The PDK used here is IHP SG13G2 with a modified .lib file: the timing, capacitance and power values were changed, while the .lef, .gds and wire RC files are unchanged. All results below are for the modified .lib, and differ from what the original PDK gives.

**config.mk**
```make
export PLATFORM = ihp-sg13g2
export DESIGN_NAME = itof_pipe
export DESIGN_NICKNAME = d
export VERILOG_FILES = /design/src/rtl/itof_pipe_pkg.sv /design/src/rtl/lzc32.sv /design/src/rtl/itof_pipe.sv
export SDC_FILE = /design/constraint.sdc
export NUM_CORES = 1
export LEC_CHECK = 0
export ABC_AREA = 1
export BUFFER_PORTS_ARGS = -buffer_cell sg13g2_buf_2
export CORE_MARGIN = 18
export CORE_UTILIZATION = 34
export DETAILED_ROUTE_END_ITERATION = 8
export LIB_FILES = /design/modified/sg13g2_stdcell_typ_1p20V_25C.lib
export SETUP_SLACK_MARGIN = 0.02
export SLEW_MARGIN = 20
export SYNTH_ARGS = -nofsm -noshare
export SYNTH_HDL_FRONTEND = slang
export SYNTH_SLANG_ARGS = --single-unit
```
**constraint.sdc**
```tcl
create_clock -name clk -period 4.45 [get_ports clk]
set_clock_uncertainty 0.2 [all_clocks]
set_input_delay 0.89 -clock clk [delete_from_list [all_inputs] [get_ports clk]]
set_output_delay 0.89 -clock clk [all_outputs]
set_load 0.005 [all_outputs]
```
**src/rtl/itof_pipe_pkg.sv**
```systemverilog
// Shared binary32 constants for the FPU integer/float conversion paths.
package itof_pipe_pkg;

  localparam int unsigned FP_EXP_W     = 8;
  localparam int unsigned FP_FRAC_W    = 23;
  localparam int unsigned FP_EXP_BIAS  = 127;
  // Exponent of a value whose leading one sits at bit 31 of the magnitude.
  localparam int unsigned ITOF_EXP_TOP = FP_EXP_BIAS + 31;

  // binary32 field slices.
  localparam int unsigned FP_SIGN_BIT  = 31;
  localparam int unsigned FP_EXP_MSB   = 30;
  localparam int unsigned FP_EXP_LSB   = 23;
  localparam int unsigned FP_FRAC_MSB  = 22;
  localparam int unsigned FP_FRAC_LSB  = 0;

endpackage

```
**src/rtl/lzc32.sv**
```systemverilog
// Combinational 32-bit leading-zero counter; valid=0 flags an all-zero input.
module lzc32 (
  input  logic [31:0] data,
  output logic [4:0]  cnt,
  output logic        valid
);

  // Scan upwards so the highest set bit has the final word.
  always_comb begin
    cnt = '0;
    for (int i = 0; i < 32; i++) begin
      if (data[i]) begin
        cnt = 5'(31 - i);
      end
    end
  end

  assign valid = |data;

endmodule

```
**src/rtl/itof_pipe.sv**
```systemverilog
// Three-stage signed int32 to binary32 converter, round half away from zero.
module itof_pipe
  import itof_pipe_pkg::*;
(
  input  logic        clk,
  input  logic        rstn,
  input  logic        in_valid,
  output logic        in_ready,
  input  logic [31:0] in_data,
  output logic        out_valid,
  input  logic        out_ready,
  output logic [31:0] out_data
);

  logic en;

  // Stage 1: sign / magnitude
  logic        v1_q, sign1_q;
  logic [31:0] mag1_q, mag1_d;

  // Stage 2: normalised mantissa (frac + guard) and pre-round exponent
  logic                v2_q, sign2_q, zero2_q;
  logic [FP_FRAC_W:0]  norm2_q, norm2_d;
  logic [FP_EXP_W-1:0] exp2_q, exp2_d;
  logic [4:0]          lz;
  logic                lz_valid;

  // Stage 3: rounded result
  logic                v3_q;
  logic [31:0]         res3_q, res3_d;
  logic [FP_FRAC_W:0]  rnd_sum;
  logic [FP_EXP_W-1:0] exp3;

  assign en       = ~v3_q | out_ready;
  assign in_ready = en;

  assign mag1_d = in_data[31] ? (~in_data + 32'd1) : in_data;

  lzc32 u_lzc (
    .data  (mag1_q),
    .cnt   (lz),
    .valid (lz_valid)
  );

  // Keep norm[30:7]: 23 fraction bits plus the guard bit; norm[31] is the hidden one.
  assign norm2_d = (FP_FRAC_W + 1)'((mag1_q << lz) >> 7);
  assign exp2_d  = FP_EXP_W'(ITOF_EXP_TOP) - {3'b000, lz};

  always_comb begin
    rnd_sum = {1'b0, norm2_q[FP_FRAC_W:1]} + (FP_FRAC_W + 1)'(norm2_q[0]);
    // A carry out leaves the fraction bits at zero, so only the exponent needs bumping.
    exp3    = exp2_q + FP_EXP_W'(rnd_sum[FP_FRAC_W]);
    res3_d  = '0;
    if (!zero2_q) begin
      res3_d[FP_SIGN_BIT]             = sign2_q;
      res3_d[FP_EXP_MSB:FP_EXP_LSB]   = exp3;
      res3_d[FP_FRAC_MSB:FP_FRAC_LSB] = rnd_sum[FP_FRAC_W-1:0];
    end
  end

  always_ff @(posedge clk or negedge rstn) begin
    if (!rstn) begin
      v1_q    <= 1'b0;
      sign1_q <= 1'b0;
      mag1_q  <= '0;
      v2_q    <= 1'b0;
      sign2_q <= 1'b0;
      zero2_q <= 1'b0;
      norm2_q <= '0;
      exp2_q  <= '0;
      v3_q    <= 1'b0;
      res3_q  <= '0;
    end else if (en) begin
      v1_q    <= in_valid;
      sign1_q <= in_data[31];
      mag1_q  <= mag1_d;
      v2_q    <= v1_q;
      sign2_q <= sign1_q;
      zero2_q <= ~lz_valid;
      norm2_q <= norm2_d;
      exp2_q  <= exp2_d;
      v3_q    <= v2_q;
      res3_q  <= res3_d;
    end
  end

  assign out_valid = v3_q;
  assign out_data  = res3_q;

endmodule

```
**ihp-sg13g2_excerpts/config.mk**
```make
# Some lines of ihp-sg13g2/config.mk
# A value set with ?= is a default, which the design's own settings replace.
export DONT_USE_CELLS += \
sg13g2_lgcp_1 \
sg13g2_sighold \
sg13g2_slgcp_1 \
sg13g2_dfrbp_2
export IO_PLACER_V ?= Metal2
export IO_PLACER_H ?= Metal3
export CORE_MARGIN ?= 17.5
export PLACE_DENSITY ?= 0.65
export MIN_ROUTING_LAYER    ?= Metal2
export MAX_ROUTING_LAYER    ?= Metal5
```
**ihp-sg13g2_excerpts/tech.lef**
```lef
# Some lines of ihp-sg13g2/lef/sg13g2_tech.lef
LAYER Metal1
  TYPE ROUTING ;
  DIRECTION HORIZONTAL ;
  PITCH 0.42 ;
  WIDTH 0.16 ;
END Metal1
LAYER Metal2
  TYPE ROUTING ;
  DIRECTION VERTICAL ;
  PITCH 0.48 ;
  WIDTH 0.20 ;
END Metal2
LAYER Metal3
  TYPE ROUTING ;
  DIRECTION HORIZONTAL ;
  PITCH 0.42 ;
  WIDTH 0.20 ;
END Metal3
LAYER Metal4
  TYPE ROUTING ;
  DIRECTION VERTICAL ;
  PITCH 0.48 ;
  WIDTH 0.20 ;
END Metal4
LAYER Metal5
  TYPE ROUTING ;
  DIRECTION HORIZONTAL ;
  PITCH 0.42 ;
  WIDTH 0.20 ;
END Metal5
# Some lines of ihp-sg13g2/lef/sg13g2_stdcell.lef
SITE CoreSite
  CLASS CORE ;
  SIZE 0.48 BY 3.78 ;
END CoreSite
```
**ihp-sg13g2_excerpts/setRC.tcl**
```tcl
# Some lines of ihp-sg13g2/setRC.tcl
# kohm/um and pF/um, for estimates until the routed wires are extracted.
set_layer_rc -layer Metal2 -resistance 2.53519E-03 -capacitance 1.69121E-04
set_layer_rc -layer Metal3 -resistance 1.54329E-03 -capacitance 1.82832E-04
set_layer_rc -layer Metal4 -resistance 6.31424E-04 -capacitance 1.66454E-04
set_layer_rc -layer Metal5 -resistance 6.84051E-04 -capacitance 8.57431E-05
set_wire_rc -signal -resistance 2.07259E-03 -capacitance 1.73072E-04
set_wire_rc -clock -resistance 2.48603E-03 -capacitance 1.44812E-04
```
**ihp-sg13g2_excerpts/modified/cells.lib**
```liberty
/* modified .lib (not the original values) */
/* Excerpt of the modified library that the flow read. It holds, for a selection of cell families,
   the type with the most instances after synthesis of the first run. It also covers part of the
   worst setup path after layout of the first run. Some of that path's arcs have their delay table,
   with only the index points near the path's slews and loads. The other tables are samples, cut to
   their first index points. Everything else is left out. */
/* /design/modified/sg13g2_stdcell_typ_1p20V_25C.lib (modified) */
library (sg13g2_stdcell_typ_1p20V_25C) {
  delay_model : table_lookup;
  capacitive_load_unit (1,pf);
  leakage_power_unit : "1pW";
  time_unit : "1ns";
  voltage_unit : "1V";
  nom_voltage : 1.2;
  power_lut_template (POWER_7x7ds1) {
    variable_1 : input_transition_time;
    variable_2 : total_output_net_capacitance;
  }
  lu_table_template (TIMING_DELAY_7x7ds1) {
    variable_1 : input_net_transition;
    variable_2 : total_output_net_capacitance;
  }
  power_lut_template (passive_POWER_7x1ds1) {
    variable_1 : input_transition_time;
  }
  cell (sg13g2_a21oi_1) {
    area : 9.072;
    cell_leakage_power : 136.228;
    pin (Y) {
      direction : "output";
      function : "!((A1*A2)+B1)";
      max_capacitance : 0.3;
      timing () {
        related_pin : "A1";
        timing_sense : negative_unate;
        timing_type : combinational;
        cell_rise (TIMING_DELAY_7x7ds1) {
          index_1 ("0.0186, 0.0966");
          index_2 ("0.001, 0.0234");
          values ( \
            "0.0881912, 0.335962", \
            "0.136578, 0.396985" \
          );
        }
      }
    }
    pin (A1) {
      direction : "input";
      capacitance : 0.00280295;
    }
    pin (A2) {
      direction : "input";
      capacitance : 0.00283603;
    }
    pin (B1) {
      direction : "input";
      capacitance : 0.00267681;
    }
  }
  cell (sg13g2_and2_1) {
    area : 9.072;
    cell_leakage_power : 178.893;
    pin (X) {
      direction : "output";
      function : "(A*B)";
      max_capacitance : 0.3;
      timing () {
        related_pin : "A";
        timing_sense : positive_unate;
        timing_type : combinational;
        cell_rise (TIMING_DELAY_7x7ds1) {
          index_1 ("0.0186, 0.0966, 0.174");
          index_2 ("0.001, 0.0234, 0.039");
          values ( \
            "0.110717, 0.225587, 0.298571", \
            "0.164474, 0.280969, 0.353826", \
            "0.19975, 0.317626, 0.39086" \
          );
        }
      }
    }
    pin (A) {
      direction : "input";
      capacitance : 0.0020849;
    }
    pin (B) {
      direction : "input";
      capacitance : 0.00207962;
    }
  }
  cell (sg13g2_buf_1) {
    area : 7.2576;
    cell_leakage_power : 123.555;
    pin (X) {
      direction : "output";
      function : "A";
      max_capacitance : 0.3;
      timing () {
        related_pin : "A";
        timing_sense : positive_unate;
        timing_type : combinational;
        cell_rise (TIMING_DELAY_7x7ds1) {
          index_1 ("0.0186, 0.0966");
          index_2 ("0.001, 0.0234");
          values ( \
            "0.055168, 0.128", \
            "0.0921015, 0.165643" \
          );
        }
      }
    }
    pin (A) {
      direction : "input";
      capacitance : 0.0027387;
    }
  }
  cell (sg13g2_dfrbpq_1) {
    area : 48.9888;
    cell_leakage_power : 714.722;
    pin (Q) {
      direction : "output";
      function : "IQ";
      max_capacitance : 0.3;
    }
    pin (CLK) {
      direction : "input";
      capacitance : 0.0025758;
      internal_power () {
        rise_power (passive_POWER_7x1ds1) {
          index_1 ("0.0186, 0.0966, 0.174");
          values ( \
            "0.0082851, 0.00799537, 0.00801517" \
          );
        }
      }
    }
    pin (D) {
      direction : "input";
      capacitance : 0.00132025;
    }
    pin (RESET_B) {
      direction : "input";
      capacitance : 0.00473059;
    }
    ff (IQ,IQN) {
      clear : "RESET_B'";
      clocked_on : "CLK";
      next_state : "D";
    }
  }
  cell (sg13g2_dfrbpq_2) {
    area : 50.8032;
    pin (Q) {
      direction : "output";
      function : "IQ";
      max_capacitance : 0.6;
      timing () {
        related_pin : "CLK";
        timing_sense : non_unate;
        timing_type : rising_edge;
        cell_rise (TIMING_DELAY_7x7ds1) {
          index_1 ("0.0186, 0.0966");
          index_2 ("0.001, 0.0468, 0.078");
          values ( \
            "0.252893, 0.36126, 0.427034", \
            "0.309592, 0.417945, 0.48367" \
          );
        }
      }
    }
    pin (CLK) {
      direction : "input";
      capacitance : 0.00258453;
    }
    pin (D) {
      direction : "input";
      capacitance : 0.00132365;
    }
    pin (RESET_B) {
      direction : "input";
      capacitance : 0.00477157;
    }
    ff (IQ,IQN) {
      clear : "RESET_B'";
      clocked_on : "CLK";
      next_state : "D";
    }
  }
  cell (sg13g2_inv_1) {
    area : 5.4432;
    cell_leakage_power : 102.695;
    pin (Y) {
      direction : "output";
      function : "!(A)";
      max_capacitance : 0.3;
    }
    pin (A) {
      direction : "input";
      capacitance : 0.00309685;
    }
  }
  cell (sg13g2_inv_2) {
    area : 7.2576;
    pin (Y) {
      direction : "output";
      function : "!(A)";
      max_capacitance : 0.6;
      timing () {
        related_pin : "A";
        timing_sense : negative_unate;
        timing_type : combinational;
        cell_fall (TIMING_DELAY_7x7ds1) {
          index_1 ("0.0186, 0.0966, 0.174");
          index_2 ("0.001, 0.0468");
          values ( \
            "0.0221476, 0.0917336", \
            "0.0437992, 0.150079", \
            "0.0549916, 0.193523" \
          );
        }
      }
    }
    pin (A) {
      direction : "input";
      capacitance : 0.00612887;
    }
  }
  cell (sg13g2_mux2_1) {
    area : 18.144;
    cell_leakage_power : 317.777;
    pin (X) {
      direction : "output";
      function : "(!S*A0)+(S*A1)";
      max_capacitance : 0.3;
      timing () {
        related_pin : "A0";
        timing_sense : positive_unate;
        timing_type : combinational;
        cell_rise (TIMING_DELAY_7x7ds1) {
          index_1 ("0.0186, 0.0966, 0.174");
          index_2 ("0.001, 0.0234");
          values ( \
            "0.111978, 0.212073", \
            "0.162314, 0.262881", \
            "0.196567, 0.2984" \
          );
        }
      }
    }
    pin (A0) {
      direction : "input";
      capacitance : 0.00269713;
    }
    pin (A1) {
      direction : "input";
      capacitance : 0.00279807;
    }
    pin (S) {
      direction : "input";
      capacitance : 0.0048988;
    }
  }
  cell (sg13g2_nand2_1) {
    area : 7.2576;
    cell_leakage_power : 81.2456;
    pin (Y) {
      direction : "output";
      function : "!(A*B)";
      max_capacitance : 0.3;
      internal_power () {
        related_pin : "B";
        rise_power (POWER_7x7ds1) {
          index_1 ("0.0186, 0.0966, 0.174");
          index_2 ("0.001, 0.0234, 0.039");
          values ( \
            "0.00151534, 0.00162995, 0.00161078", \
            "0.00139683, 0.0015242, 0.00152824", \
            "0.00148721, 0.0014763, 0.00150512" \
          );
        }
      }
    }
    pin (A) {
      direction : "input";
      capacitance : 0.00297251;
    }
    pin (B) {
      direction : "input";
      capacitance : 0.00306746;
    }
  }
  cell (sg13g2_nand2_2) {
    area : 10.8864;
    pin (Y) {
      direction : "output";
      function : "!(A*B)";
      max_capacitance : 0.6;
      timing () {
        related_pin : "A";
        timing_sense : negative_unate;
        timing_type : combinational;
        cell_fall (TIMING_DELAY_7x7ds1) {
          index_1 ("0.0186, 0.0966");
          index_2 ("0.001, 0.0468, 0.078");
          values ( \
            "0.0344212, 0.159324, 0.241781", \
            "0.0603436, 0.210657, 0.294117" \
          );
        }
      }
    }
    pin (A) {
      direction : "input";
      capacitance : 0.00575937;
    }
    pin (B) {
      direction : "input";
      capacitance : 0.00588452;
    }
  }
  cell (sg13g2_nor2_1) {
    area : 7.2576;
    cell_leakage_power : 94.5328;
    pin (Y) {
      direction : "output";
      function : "!(A+B)";
      max_capacitance : 0.3;
      internal_power () {
        related_pin : "B";
        rise_power (POWER_7x7ds1) {
          index_1 ("0.0186, 0.0966, 0.174");
          index_2 ("0.001, 0.0234");
          values ( \
            "0.00268379, 0.00318576", \
            "0.00258356, 0.00288144", \
            "0.0027687, 0.00285486" \
          );
        }
      }
    }
    pin (A) {
      direction : "input";
      capacitance : 0.00322312;
    }
    pin (B) {
      direction : "input";
      capacitance : 0.0030942;
    }
  }
  cell (sg13g2_nor2_2) {
    area : 10.8864;
    pin (Y) {
      direction : "output";
      function : "!(A+B)";
      max_capacitance : 0.3;
      timing () {
        related_pin : "A";
        timing_sense : negative_unate;
        timing_type : combinational;
        cell_rise (TIMING_DELAY_7x7ds1) {
          index_1 ("0.0186, 0.0966, 0.174");
          index_2 ("0.001, 0.0234");
          values ( \
            "0.043728, 0.117885", \
            "0.0696282, 0.151957", \
            "0.0827953, 0.17841" \
          );
        }
      }
    }
    pin (A) {
      direction : "input";
      capacitance : 0.00615152;
    }
    pin (B) {
      direction : "input";
      capacitance : 0.00594058;
    }
  }
  cell (sg13g2_o21ai_1) {
    area : 9.072;
    cell_leakage_power : 172.23;
    pin (Y) {
      direction : "output";
      function : "!((A1+A2)*B1)";
      max_capacitance : 0.3;
      timing () {
        related_pin : "A1";
        timing_sense : negative_unate;
        timing_type : combinational;
        cell_rise (TIMING_DELAY_7x7ds1) {
          index_1 ("0.0186, 0.0966");
          index_2 ("0.001, 0.0234");
          values ( \
            "0.102267, 0.342149", \
            "0.145883, 0.391729" \
          );
        }
      }
    }
    pin (A1) {
      direction : "input";
      capacitance : 0.00394471;
    }
    pin (A2) {
      direction : "input";
      capacitance : 0.0039085;
    }
    pin (B1) {
      direction : "input";
      capacitance : 0.00375527;
    }
  }
  cell (sg13g2_xnor2_1) {
    area : 14.5152;
    cell_leakage_power : 334.999;
    pin (Y) {
      direction : "output";
      function : "!(A^B)";
      max_capacitance : 0.3;
      timing () {
        related_pin : "B";
        timing_sense : non_unate;
        timing_type : combinational;
        cell_fall (TIMING_DELAY_7x7ds1) {
          index_1 ("0.0186, 0.0966, 0.174");
          index_2 ("0.001, 0.0234");
          values ( \
            "0.060493, 0.198718", \
            "0.0979194, 0.251672", \
            "0.120818, 0.296789" \
          );
        }
      }
    }
    pin (A) {
      direction : "input";
      capacitance : 0.00455365;
    }
    pin (B) {
      direction : "input";
      capacitance : 0.00412153;
    }
  }
}
```
The following results are with the modified .lib, not the original.
Word level (Yosys, flattened, before mapping)
Index checks and enable logic that the tools add are counted.
- register bits: 102
- bits in latches: 0
- memory bits (writable): 0
- bits in read-only memories: 0
- word-level logic and storage cells: 54
- memories: 0
- add/sub/neg operators: 4
- multipliers: 0
- divide/modulo/power cells: 0
- order comparisons: 0
- equality and inequality tests: 0
- shift operators: 1
- muxes and demuxes: 34
- bitwise logic cells: 4
- reductions and logical operators: 1
- operators with widths (cell ; number):
    $mux 5 ; 32
    $mux 32 ; 2
    $add 32x1->32 const B ; 1
    $not 32->32 ; 1
    $reduce_or 32->1 ; 1
    $shl 32x5->31 ; 1
    $add 23x1->24 ; 1
    $add 8x1->8 ; 1
    $sub 8x5->8 const A ; 1
    $not 1->1 ; 2
    $or 1x1->1 ; 1

Logic depth before layout (Yosys ltp)
Gate-level depths: netlist of the first run.
- depth in word-level cells: 33
- depth in mapped cells: 43

Cells and area by module
From an unflattened synthesis of the first run, not the netlist that was laid out.
- cells, all modules: 984
- area, all modules: 12308.5 um2
- modules (own cells, without submodules) (module ; instances ; cells each ; area an instance (um2) ; seq. area each (um2)):
    itof_pipe ; 1 ; 874 ; 11337.8 ; 4947.9
    lzc32 ; 1 ; 110 ; 970.7 ; 0.0

Worst setup path before layout of the first run
Ideal clock, no wire load.
- path type: register -> register
- start point: register norm2_q[1]
- end point: register res3_q[30], in the netlist out_data[30]
- setup time: 206 ps
- data arrival time: 3325 ps
- data required time: 4044 ps
- path slack: 719 ps
- stages on the path, launching flop included: 43
- period minus slack after synthesis: 3731 ps
- cell sequence: dfrbpq_1 nand2_2 nor2_2 inv_2 nor2_2 inv_2 nor2_2 inv_2 nor2_2 inv_2 nor2_2 inv_2 nor2_2 inv_2 nor2_2 inv_2 nor2_2 inv_2 [... 7 more ...] nand2_2 nor2_2 nand2_2 nor2_2 nand2_2 nor2_2 nand2_2 nor2_2 nand2_2 nor2_2 nand2_2 nor2_2 nand2_2 nor2_2 nand2_2 nor2_2 xnor2_1 o21ai_1
- longest elaborated chain between the ends: 3
- RTL lines (what ; RTL line ; RTL):
    start, declared ; itof_pipe.sv:23 ; logic [FP_FRAC_W:0] norm2_q, norm2_d;
    start signal, assigned ; itof_pipe.sv:80 ; norm2_q <= norm2_d;
    $add 23x1->24 ; itof_pipe.sv:50 ; rnd_sum = {1'b0, norm2_q[FP_FRAC_W:1]} + (FP_FRAC_W + 1)'(norm2_q[0]);
    $add 8x1->8 ; itof_pipe.sv:52 ; exp3 = exp2_q + FP_EXP_W'(rnd_sum[FP_FRAC_W]);
    $mux 32 ; itof_pipe.sv:54 ; if (!zero2_q) begin
    end signal, assigned ; itof_pipe.sv:83 ; res3_q <= res3_d;
    end, declared ; itof_pipe.sv:30 ; logic [31:0] res3_q, res3_d;
Every way passes these cells.
A chain may end at the register's enable or synchronous reset.

Worst setup path after layout of the first run
Same ends and word-level chain as after synthesis.

Use of the excerpt's cells after synthesis of the first run
- cells by type (cell type ; number ; area (um2)):
    nor2_1 ; 212 ; 1538.6
    nand2_1 ; 141 ; 1023.3
    inv_1 ; 107 ; 582.4
    dfrbpq_1 ; 101 ; 4947.9
    o21ai_1 ; 57 ; 517.1
    buf_1 ; 50 ; 362.9
    a21oi_1 ; 37 ; 335.7
    xnor2_1 ; 27 ; 391.9
    nor2_2 ; 19 ; 206.8
    inv_2 ; 11 ; 79.8
    nand2_2 ; 9 ; 98.0
    mux2_1 ; 2 ; 36.3
    and2_1 ; 2 ; 18.1
    other types (11) ; 257 ; 2416.7
    all cells ; 1032 ; 12555.6

Cell delays on the worst setup path of the routed design of the first run
With extracted wires. A load is pins plus wire; the timer also models wire resistance, so a delay can differ from the table's value at that load.
- path type: register -> register
- clock arrival at the launching flip-flop: 0.3660 ns
- arc by arc (cell type ; arc ; transitions ; input wire delay (ns) ; slew at the input (ns) ; fanout ; output load (pF) ; cell delay (ns)):
    dfrbpq_2 ; CLK->Q ; rise->rise ; 0.0000 ; 0.0368 ; 3 ; 0.0138 ; 0.2963
    nand2_2 ; A->Y ; rise->fall ; 0.0002 ; 0.0625 ; 2 ; 0.0109 ; 0.0792
    nor2_2 ; B->Y ; fall->rise ; 0.0001 ; 0.0620 ; 1 ; 0.0066 ; 0.0680
    inv_2 ; A->Y ; rise->fall ; 0.0000 ; 0.0566 ; 3 ; 0.0144 ; 0.0582
    nor2_2 ; B->Y ; fall->rise ; 0.0001 ; 0.0428 ; 1 ; 0.0082 ; 0.0672
    inv_2 ; A->Y ; rise->fall ; 0.0001 ; 0.0594 ; 3 ; 0.0140 ; 0.0586
    nor2_2 ; B->Y ; fall->rise ; 0.0002 ; 0.0428 ; 1 ; 0.0068 ; 0.0622
    inv_2 ; A->Y ; rise->fall ; 0.0000 ; 0.0537 ; 3 ; 0.0140 ; 0.0564
    nor2_2 ; B->Y ; fall->rise ; 0.0000 ; 0.0415 ; 1 ; 0.0067 ; 0.0615
    inv_2 ; A->Y ; rise->fall ; 0.0000 ; 0.0532 ; 3 ; 0.0142 ; 0.0564
    nor2_2 ; B->Y ; fall->rise ; 0.0001 ; 0.0417 ; 1 ; 0.0069 ; 0.0622
    inv_2 ; A->Y ; rise->fall ; 0.0000 ; 0.0540 ; 3 ; 0.0138 ; 0.0561
    [... 19 more ...] ; - ; - ; - ; - ; - ; - ; -
    nand2_2 ; A->Y ; rise->fall ; 0.0001 ; 0.0932 ; 3 ; 0.0139 ; 0.1013
    nor2_2 ; A->Y ; fall->rise ; 0.0001 ; 0.0778 ; 3 ; 0.0151 ; 0.1139
    nand2_2 ; A->Y ; rise->fall ; 0.0001 ; 0.0914 ; 3 ; 0.0147 ; 0.1029
    nor2_2 ; A->Y ; fall->rise ; 0.0002 ; 0.0800 ; 2 ; 0.0108 ; 0.0994
    nand2_2 ; A->Y ; rise->fall ; 0.0001 ; 0.0744 ; 3 ; 0.0156 ; 0.0984
    nor2_2 ; A->Y ; fall->rise ; 0.0002 ; 0.0808 ; 2 ; 0.0122 ; 0.1046
    nand2_2 ; A->Y ; rise->fall ; 0.0002 ; 0.0847 ; 3 ; 0.0149 ; 0.1007
    nor2_2 ; A->Y ; fall->rise ; 0.0001 ; 0.0793 ; 3 ; 0.0156 ; 0.1163
    nand2_2 ; A->Y ; rise->fall ; 0.0001 ; 0.0966 ; 3 ; 0.0130 ; 0.0997
    nor2_2 ; B->Y ; fall->rise ; 0.0001 ; 0.0754 ; 2 ; 0.0102 ; 0.0866
    xnor2_1 ; B->Y ; rise->fall ; 0.0001 ; 0.0735 ; 1 ; 0.0046 ; 0.1109
    o21ai_1 ; A1->Y ; fall->rise ; 0.0000 ; 0.0741 ; 1 ; 0.0029 ; 0.1542
- data arrival time: 4.1023 ns
- data required time: 4.4099 ns
- path slack: 0.3076 ns

The following results are with the modified .lib, not the original.
==> results.tsv, run 1 <==
metric	value	unit
status	complete, but fails checks	
violated checks	fanout limit	
slowest cell delay on critical path	0.30	ns
Post-Syn Area	0.0126	sq mm
maximum number of pins on one net before global-route repair	17	
CTS tree	built	
max-fanout violation count	1	
drt initial violations	286	
synth top area cells	dfrbpq_1 39%, nor2_1 12%, nor3_1 10%, nand2_1 8.2%, inv_1 4.6%	
crit path time final	4.14	ns
critical path data required time	4.41	ns
final worst setup slack	0.308	ns
slew margin rel.	71.5	%
Clock Power Share	28.1	%
max-cap viol count	0	
top cell type's share of synthesized area	39.4	%
VDD IR max	5670	uV
first-pass GRT wire length	40700	um
HP Class	register to register	
Root Driver	buf_8	
startpoint class of the critical path	register	
part of the cycle the worst path needs	93.1	%
FMAX	0.241	GHz
gr usage total	6.62	%
Cell variety after synth	24	
Hold-fix buffers, CTS	0	
Clock transition at path regs	0.04	ns
Avg Cell Area, Syn	12.2	sq um
max-slew violations	0	
WS Path Type	register to register	
final core utilization	39.8	%
Critical Path Sink Type	register	
Pleak	1670	nW
DRT Pass-1 Iters	5	
# port buffers	69	
clock buffer depth	2	
number of global-route vias before repair	6924	
DIE WIDTH	228	um
Ports	70	
post-synth net total	1068	
Overall Power	3.44	mW
worst skew pair latency	0.37	ns
CTS buffer count	17	
final WL	25900	um
top_reg_cell synth	dfrbpq_1	
worst slack, placed	0.304	ns
Final Hold Vio Count	0	
Psw	1.08	mW
CP dominant cell by count	nor2_2	
full die area	0.0521	sq mm
largest area contributor in the netlist	dfrbpq_1	
vias per cell	5.76	
area growth from synthesis to layout	14.7	%
tap cells	0	
Core Rows	50	
Setup-failing EPs final	0	
Post-Synthesis Cells	1032	
commonest cells in the netlist	212 x nor2_1, 145 x nor3_1, 141 x nand2_1	
Via Count	6806	
Detail Route Antenna Nets	0	
Routed WL per cell	22.0	um
H-Tree Depth	4	
worst-margin pin slew	0.715	ns
sequential-to-total area share from yosys stat	39.4	%
RSZ-0062 raised after global routing	true	
GP Congestion	0.505	
Yosys warnings	1	
Initial Util	34.7	%
Pwr per Cell Area	239	mW/mm^2
Final #Nets	1208	
antenna cells	0	
crit path max fanout	3	
Die Ht	228	um
Placed Instance Area	0.0135	sq mm
most common cell in the netlist	nor2_1	
# DRC	0	
Overflow after GRT	0	
post-route design area	0.0144	sq mm
combinational power share	32.9	%
share of post-route cells with drive strength above 1	11.0	%
Int Power	2.35	mW
initial antenna violation count	0	
Placeable Area	0.0362	sq mm
DPL Wire Length	20900	um
part of the power in registers	39.1	%
#FFs+latches synth	101	
worst path arrival time	4.10	ns
CP max-delay cell	dfrbpq_2	
Clock Sinks	101	
sw frac	31.4	%
-- layout make-up --
type,instances,area [sq um]
fillers,2387,21800
multi-input cells,763,6580
flip-flops and latches,101,4950
repair buffers,171,1370
clock buffers,28,829
inverters,118,662
-- timing repair --
action	4_1_cts	5_1_grt
endpoints found under the setup margin	0	4
endpoints found under the hold margin	0	0
gates resized for setup	0	2
setup buffers	0	14
-- placed cells by master (no fill, tap or decap), drive strengths merged, types with 8 or more instances in the layout --
cell type,n
dfrbpq,101
nand3b,8
nand3,28
nor2b,53
nor2,231
nand2,150
nor3,145
xnor2,27
a21oi,37
inv,118
buf,199
o21ai,57
-- state kept, by name (all words and copies together), names as in the netlist --
signal     flops
exp2_q         7
mag1_q        32
norm2_q       24
out_data      32
out_valid      1
sign1_q        1
sign2_q        1
v1_q           1
v2_q           1
zero2_q        1
-- power groups by stage --
stage	combinational (mW)	sequential [mW]	clock (mW)
floorplan	0.756	1.32	0
global placement	1.12	1.35	0
detailed placement	1.12	1.35	0
CTS	1.13	1.34	0.983
global route	1.27	1.37	1.01
finish	1.13	1.34	0.964
-- final timing paths --
kind / to / cells past startpoint / start / slack [ns]
worst max-delay path: out_data[30] / 42 / norm2_q[1] / 0.31
worst min-delay path: out_valid / 2 / v2_q / 0.23
worst max register to register: out_data[30] / 42 / norm2_q[1] / 0.31
worst min register to register: out_valid / 2 / v2_q / 0.23
max in group asynchronous: mag1_q[28] / 5 / rstn / 2.41
min in group asynchronous: out_data[7] / 1 / rstn / 0.69
-- cell families after synthesis --
kind of cell / after synthesis / synth area share [%]
xor+xnor: 30 / 3.47
mux: 2 / 0.289
flops: 101 / 39.4
simple gates: 628 / 41.0
compound gates: 103 / 7.67
buf+inv: 168 / 8.16
-- metal layers --
layer	up-vias	wire [um]	track usage [%]
Metal1	3642	-	-
Metal3	105	12800	11.9
Metal4	0	594	0
Metal2	3059	12600	14.9
Metal5	-	0	0
-- stage by stage --
| stage | hold slack, ns | setup TNS [ns] | cells |
|---|---|---|---|
| 2_1_floorplan | 0.194 | 0 | 1032 |
| 4_1_cts | 0.240 | 0 | 1167 |
| 5_1_grt | 0.251 | -0.0464 | 1181 |
| 3_5_place_dp | 0.216 | 0 | 1139 |
| 6_report | 0.227 | 0 | 1181 |
| 3_3_place_gp | 0.209 | 0 | 1139 |
-- critical path, delay by kind of cell, from the launching register on --
| family | cells | cell delay, ns |
|---|---|---|
| buf+inv | 11 | 0.64 |
| xor+xnor | 1 | 0.11 |
| flops | 1 | 0.30 |
| compound gates | 1 | 0.15 |
| simple gates | 29 | 2.52 |
(Power assumes the default switching activity.)
==> run 2: changes to the inputs <==
--- a/config.mk
+++ b/config.mk
@@ -5,7 +5,6 @@
 export SDC_FILE = /design/constraint.sdc
 export NUM_CORES = 1
 export LEC_CHECK = 0
-export ABC_AREA = 1
 export BUFFER_PORTS_ARGS = -buffer_cell sg13g2_buf_2
 export CORE_MARGIN = 18
 export CORE_UTILIZATION = 34
The following results are with the modified .lib, not the original.
==> run 2 against run 1 <==
The run still ends with fanout limit unresolved. Global-route usage decreased by 0.075 points. Sequential share of layout area increased by 0.52 points. Register-to-register slack improved by 0.42 ns. First-iteration DRC count increased by 3.5%. Cell area decreased by 1.6%. Non-clock buffer count decreased by 15. Largest cell class unchanged. Highest routed layer is now Metal5. Synthesized cell count decreased by 20%. Critical path type unchanged.
==> results.tsv, run 2 <==
metric	value	unit	change
final WL	25900	um	-0.15%
H-Tree Depth	4		unchanged
final worst setup slack	0.732	ns	+0.424 ns
slew margin rel.	72.7	%	+1.2 points
post-cts resize count	0		unchanged
final setup TNS	0	ns	unchanged
largest area contributor in the netlist	dfrbpq_1		
Overall Power	3.86	mW	+12%
most common cell in the netlist	nand2_1		
gr usage total	6.54	%	-0.075 points
Ports	70		unchanged
DPL Wire Length	20700	um	-1.1%
crit path time final	3.72	ns	-0.424 ns
Psw	1.18	mW	+9.1%
Setup-failing EPs final	0		unchanged
placed insts	909		-20%
worst-margin pin slew	0.684	ns	-0.0313 ns
area share of xor/xnor cells in the synthesized design	7.26	%	+3.8 points
number of global-route vias before repair	6302		-9.0%
CTS buffer count	17		unchanged
Clock transition at path regs	0.04	ns	about the same
drt initial violations	296		+3.5%
post-synthesis mux area share	9.96	%	+9.7 points
DIE WIDTH	230	um	+0.79%
Via Count	6078		-11%
Critical Path Start	mag1_q[28]		
Highest Signal Layer	Metal5		
status	complete, but fails checks		
sw frac	30.5	%	-0.90 points
worst r2r src	mag1_q[28]		
commonest cells after routing, fill and taps aside	113 x nand2_1, 103 x o21ai_1, 101 x dfrbpq_1		
Avg Cell Area, Syn	15.5	sq um	+27%
share of post-route cells with drive strength above 1	10.7	%	-0.34 points
violated checks	fanout limit		
vias per cell	6.49		+13%
WS Path Type	register to register		
max-slew violations	0		unchanged
main combinational cell family by area after synthesis	simple AND/OR/NAND/NOR gates		
Compound-Gate Fraction of Synth Area	15.7	%	+8.0 points
Placeable Area	0.0373	sq mm	+3.0%
Root Driver	buf_8		
#FFs+latches synth	101		unchanged
part of the power in registers	36.9	%	-2.2 points
synth top area cells	dfrbpq_1 39%, o21ai_1 7.3%, nand2_1 6.4%, mux4_1 6.3%, xnor2_1 3.7%		
Hold Crit Start	v2_q		
Pwr per Cell Area	272	mW/mm^2	+14%
Seq. cell area	0.00495	sq mm	about the same
Fillers	2383		-0.17%
worst slack, placed	0.766	ns	+0.462 ns
FMAX	0.269	GHz	+11%
Overflow after GRT	0		unchanged
Routed WL per cell	27.6	um	+26%
Detail Route Antenna Nets	0		unchanged
Int Power	2.68	mW	+14%
Post-CTS Setup Bufs	0		unchanged
# DRC	0		unchanged
WL Metal3	12500	um	-2.4%
area growth from synthesis to layout	10.8	%	
tap cells	0		unchanged
# port buffers	69		unchanged
initial antenna violation count	0		unchanged
commonest non-fill, non-tap cell in the layout	nand2_1		
simple-gate share of the synthesized area	21.3	%	-20 points
Clock Sinks	101		unchanged
critical path data required time	4.44	ns	+0.03 ns
Critical Path Sink Type	register		
post-synth net total	862		-19%
Post-Syn Area	0.0128	sq mm	+1.9%
GP Congestion	0.504		-0.32%
first-pass GRT wire length	40400	um	-0.74%
full die area	0.0529	sq mm	+1.6%
Metal2 WL	12600	um	+0.61%
HP Class	register to register		
clock buffer depth	2		unchanged
antenna cells	0		unchanged
part of the cycle the worst path needs	83.6	%	-9.5 points
top_reg_cell synth	dfrbpq_1		
maximum number of pins on one net before global-route repair	17		unchanged
Post-Synthesis Cells	826		-20%
startpoint class of the critical path	register		
footprint of the multi-input gates	0.00694	sq mm	+5.4%
worst path arrival time	3.71	ns	-0.39 ns
worst reg2reg setup slack	0.73	ns	+0.42 ns
top cell type's share of synthesized area	38.7	%	-0.73 points
max-cap viol count	0		unchanged
RSZ-0062 raised after global routing	false		
Final Hold Vio Count	0		unchanged
Initial Util	34.3	%	-0.38 points
Cell variety after synth	38		+58%
max-fanout violation count	1		unchanged
Hold-fix buffers, CTS	0		unchanged
commonest cells in the netlist	113 x nand2_1, 103 x o21ai_1, 101 x dfrbpq_1		
Core Rows	51		+2.0%
crit path max fanout	8		+5
combinational power share	38.1	%	+5.2 points
DRT Pass-1 Iters	5		unchanged
Pleak	1790	nW	+7.2%
Yosys warnings	1		unchanged
sequential-to-total area share from yosys stat	38.7	%	-0.73 points
wire length on Metal4	780	um	+31%
Die Ht	230	um	+0.79%
worst skew pair latency	0.38	ns	about the same
Final #Nets	964		-20%
fin cells	937		-21%
CTS tree	built		
VDD IR max	5100	uV	-10%
Clock Power Share	25.0	%	-3.1 points
run 2: cell count changes after synthesis, sizes merged, moves of 36 or more:
cell,before,now
nor2b,53,9
nand2,150,114
nor3,145,24
inv,118,36
nor2,231,45
o21ai,57,103
run 2: final cells by class:
type                       instances  area share [%]
multi-input combinational        616            49.0
sequential                       101            34.9
timing repair buffer             156            8.89
clock buffer                      28            5.85
inverter                          36            1.38
run 2: final timing paths:
path,end,cells past startpoint
setup reg to reg,norm2_q[13],11
hold / removal,out_valid,1
max in group asynchronous,mag1_q[14],4
hold reg to reg,out_valid,1
setup / recovery,norm2_q[13],11
min in group asynchronous,norm2_q[2],1
run 2: power by group through the flow:
stage | combinational (mW) | clock, mW | sequential (mW)
2_1_floorplan | 1.16 | 0 | 1.35
3_3_place_gp | 1.46 | 0 | 1.43
3_5_place_dp | 1.47 | 0 | 1.44
4_1_cts | 1.47 | 0.976 | 1.43
5_1_grt | 1.60 | 1.02 | 1.46
6_report | 1.47 | 0.964 | 1.42
run 2: per-layer routing:
metal	track usage, %	up-vias
Metal5	0	-
Metal3	11.6	106
Metal1	-	3190
Metal4	0.141	2
Metal2	14.8	2780
run 2: through the flow:
step | hold slack [ns] | area (sq um) | util (%)
2_1_floorplan | 0.188 | 12800 | -
3_3_place_gp | 0.204 | 13300 | 35.8
3_5_place_dp | 0.214 | 13300 | 35.8
4_1_cts | 0.229 | 14200 | 38.0
5_1_grt | 0.255 | 14200 | 38.0
6_report | 0.223 | 14200 | 38.0
run 2: worst max-delay path, stage by stage, from the launching register on:
cell      delay [ns]
dfrbpq_1        0.39
or2_1           0.24
o21ai_1         0.36
a221oi_1        0.24
o21ai_1         0.34
buf_1           0.26
buf_1           0.26
mux2_1          0.31
mux2_1          0.18
a221oi_1        0.35
and3_1          0.35
nor3_1          0.07
run 2: cell families (layout without fill, tap and decap cells):
| kind of cell | Yosys count | in the layout |
|---|---|---|
| AOI/OAI and AO/OA | 194 | 194 |
| xor gates and xnor gates | 64 | 64 |
| buffers and inverters | 109 | 220 |
| DFF | 101 | 101 |
| muxes | 47 | 47 |
| and+or+nand+nor | 311 | 311 |
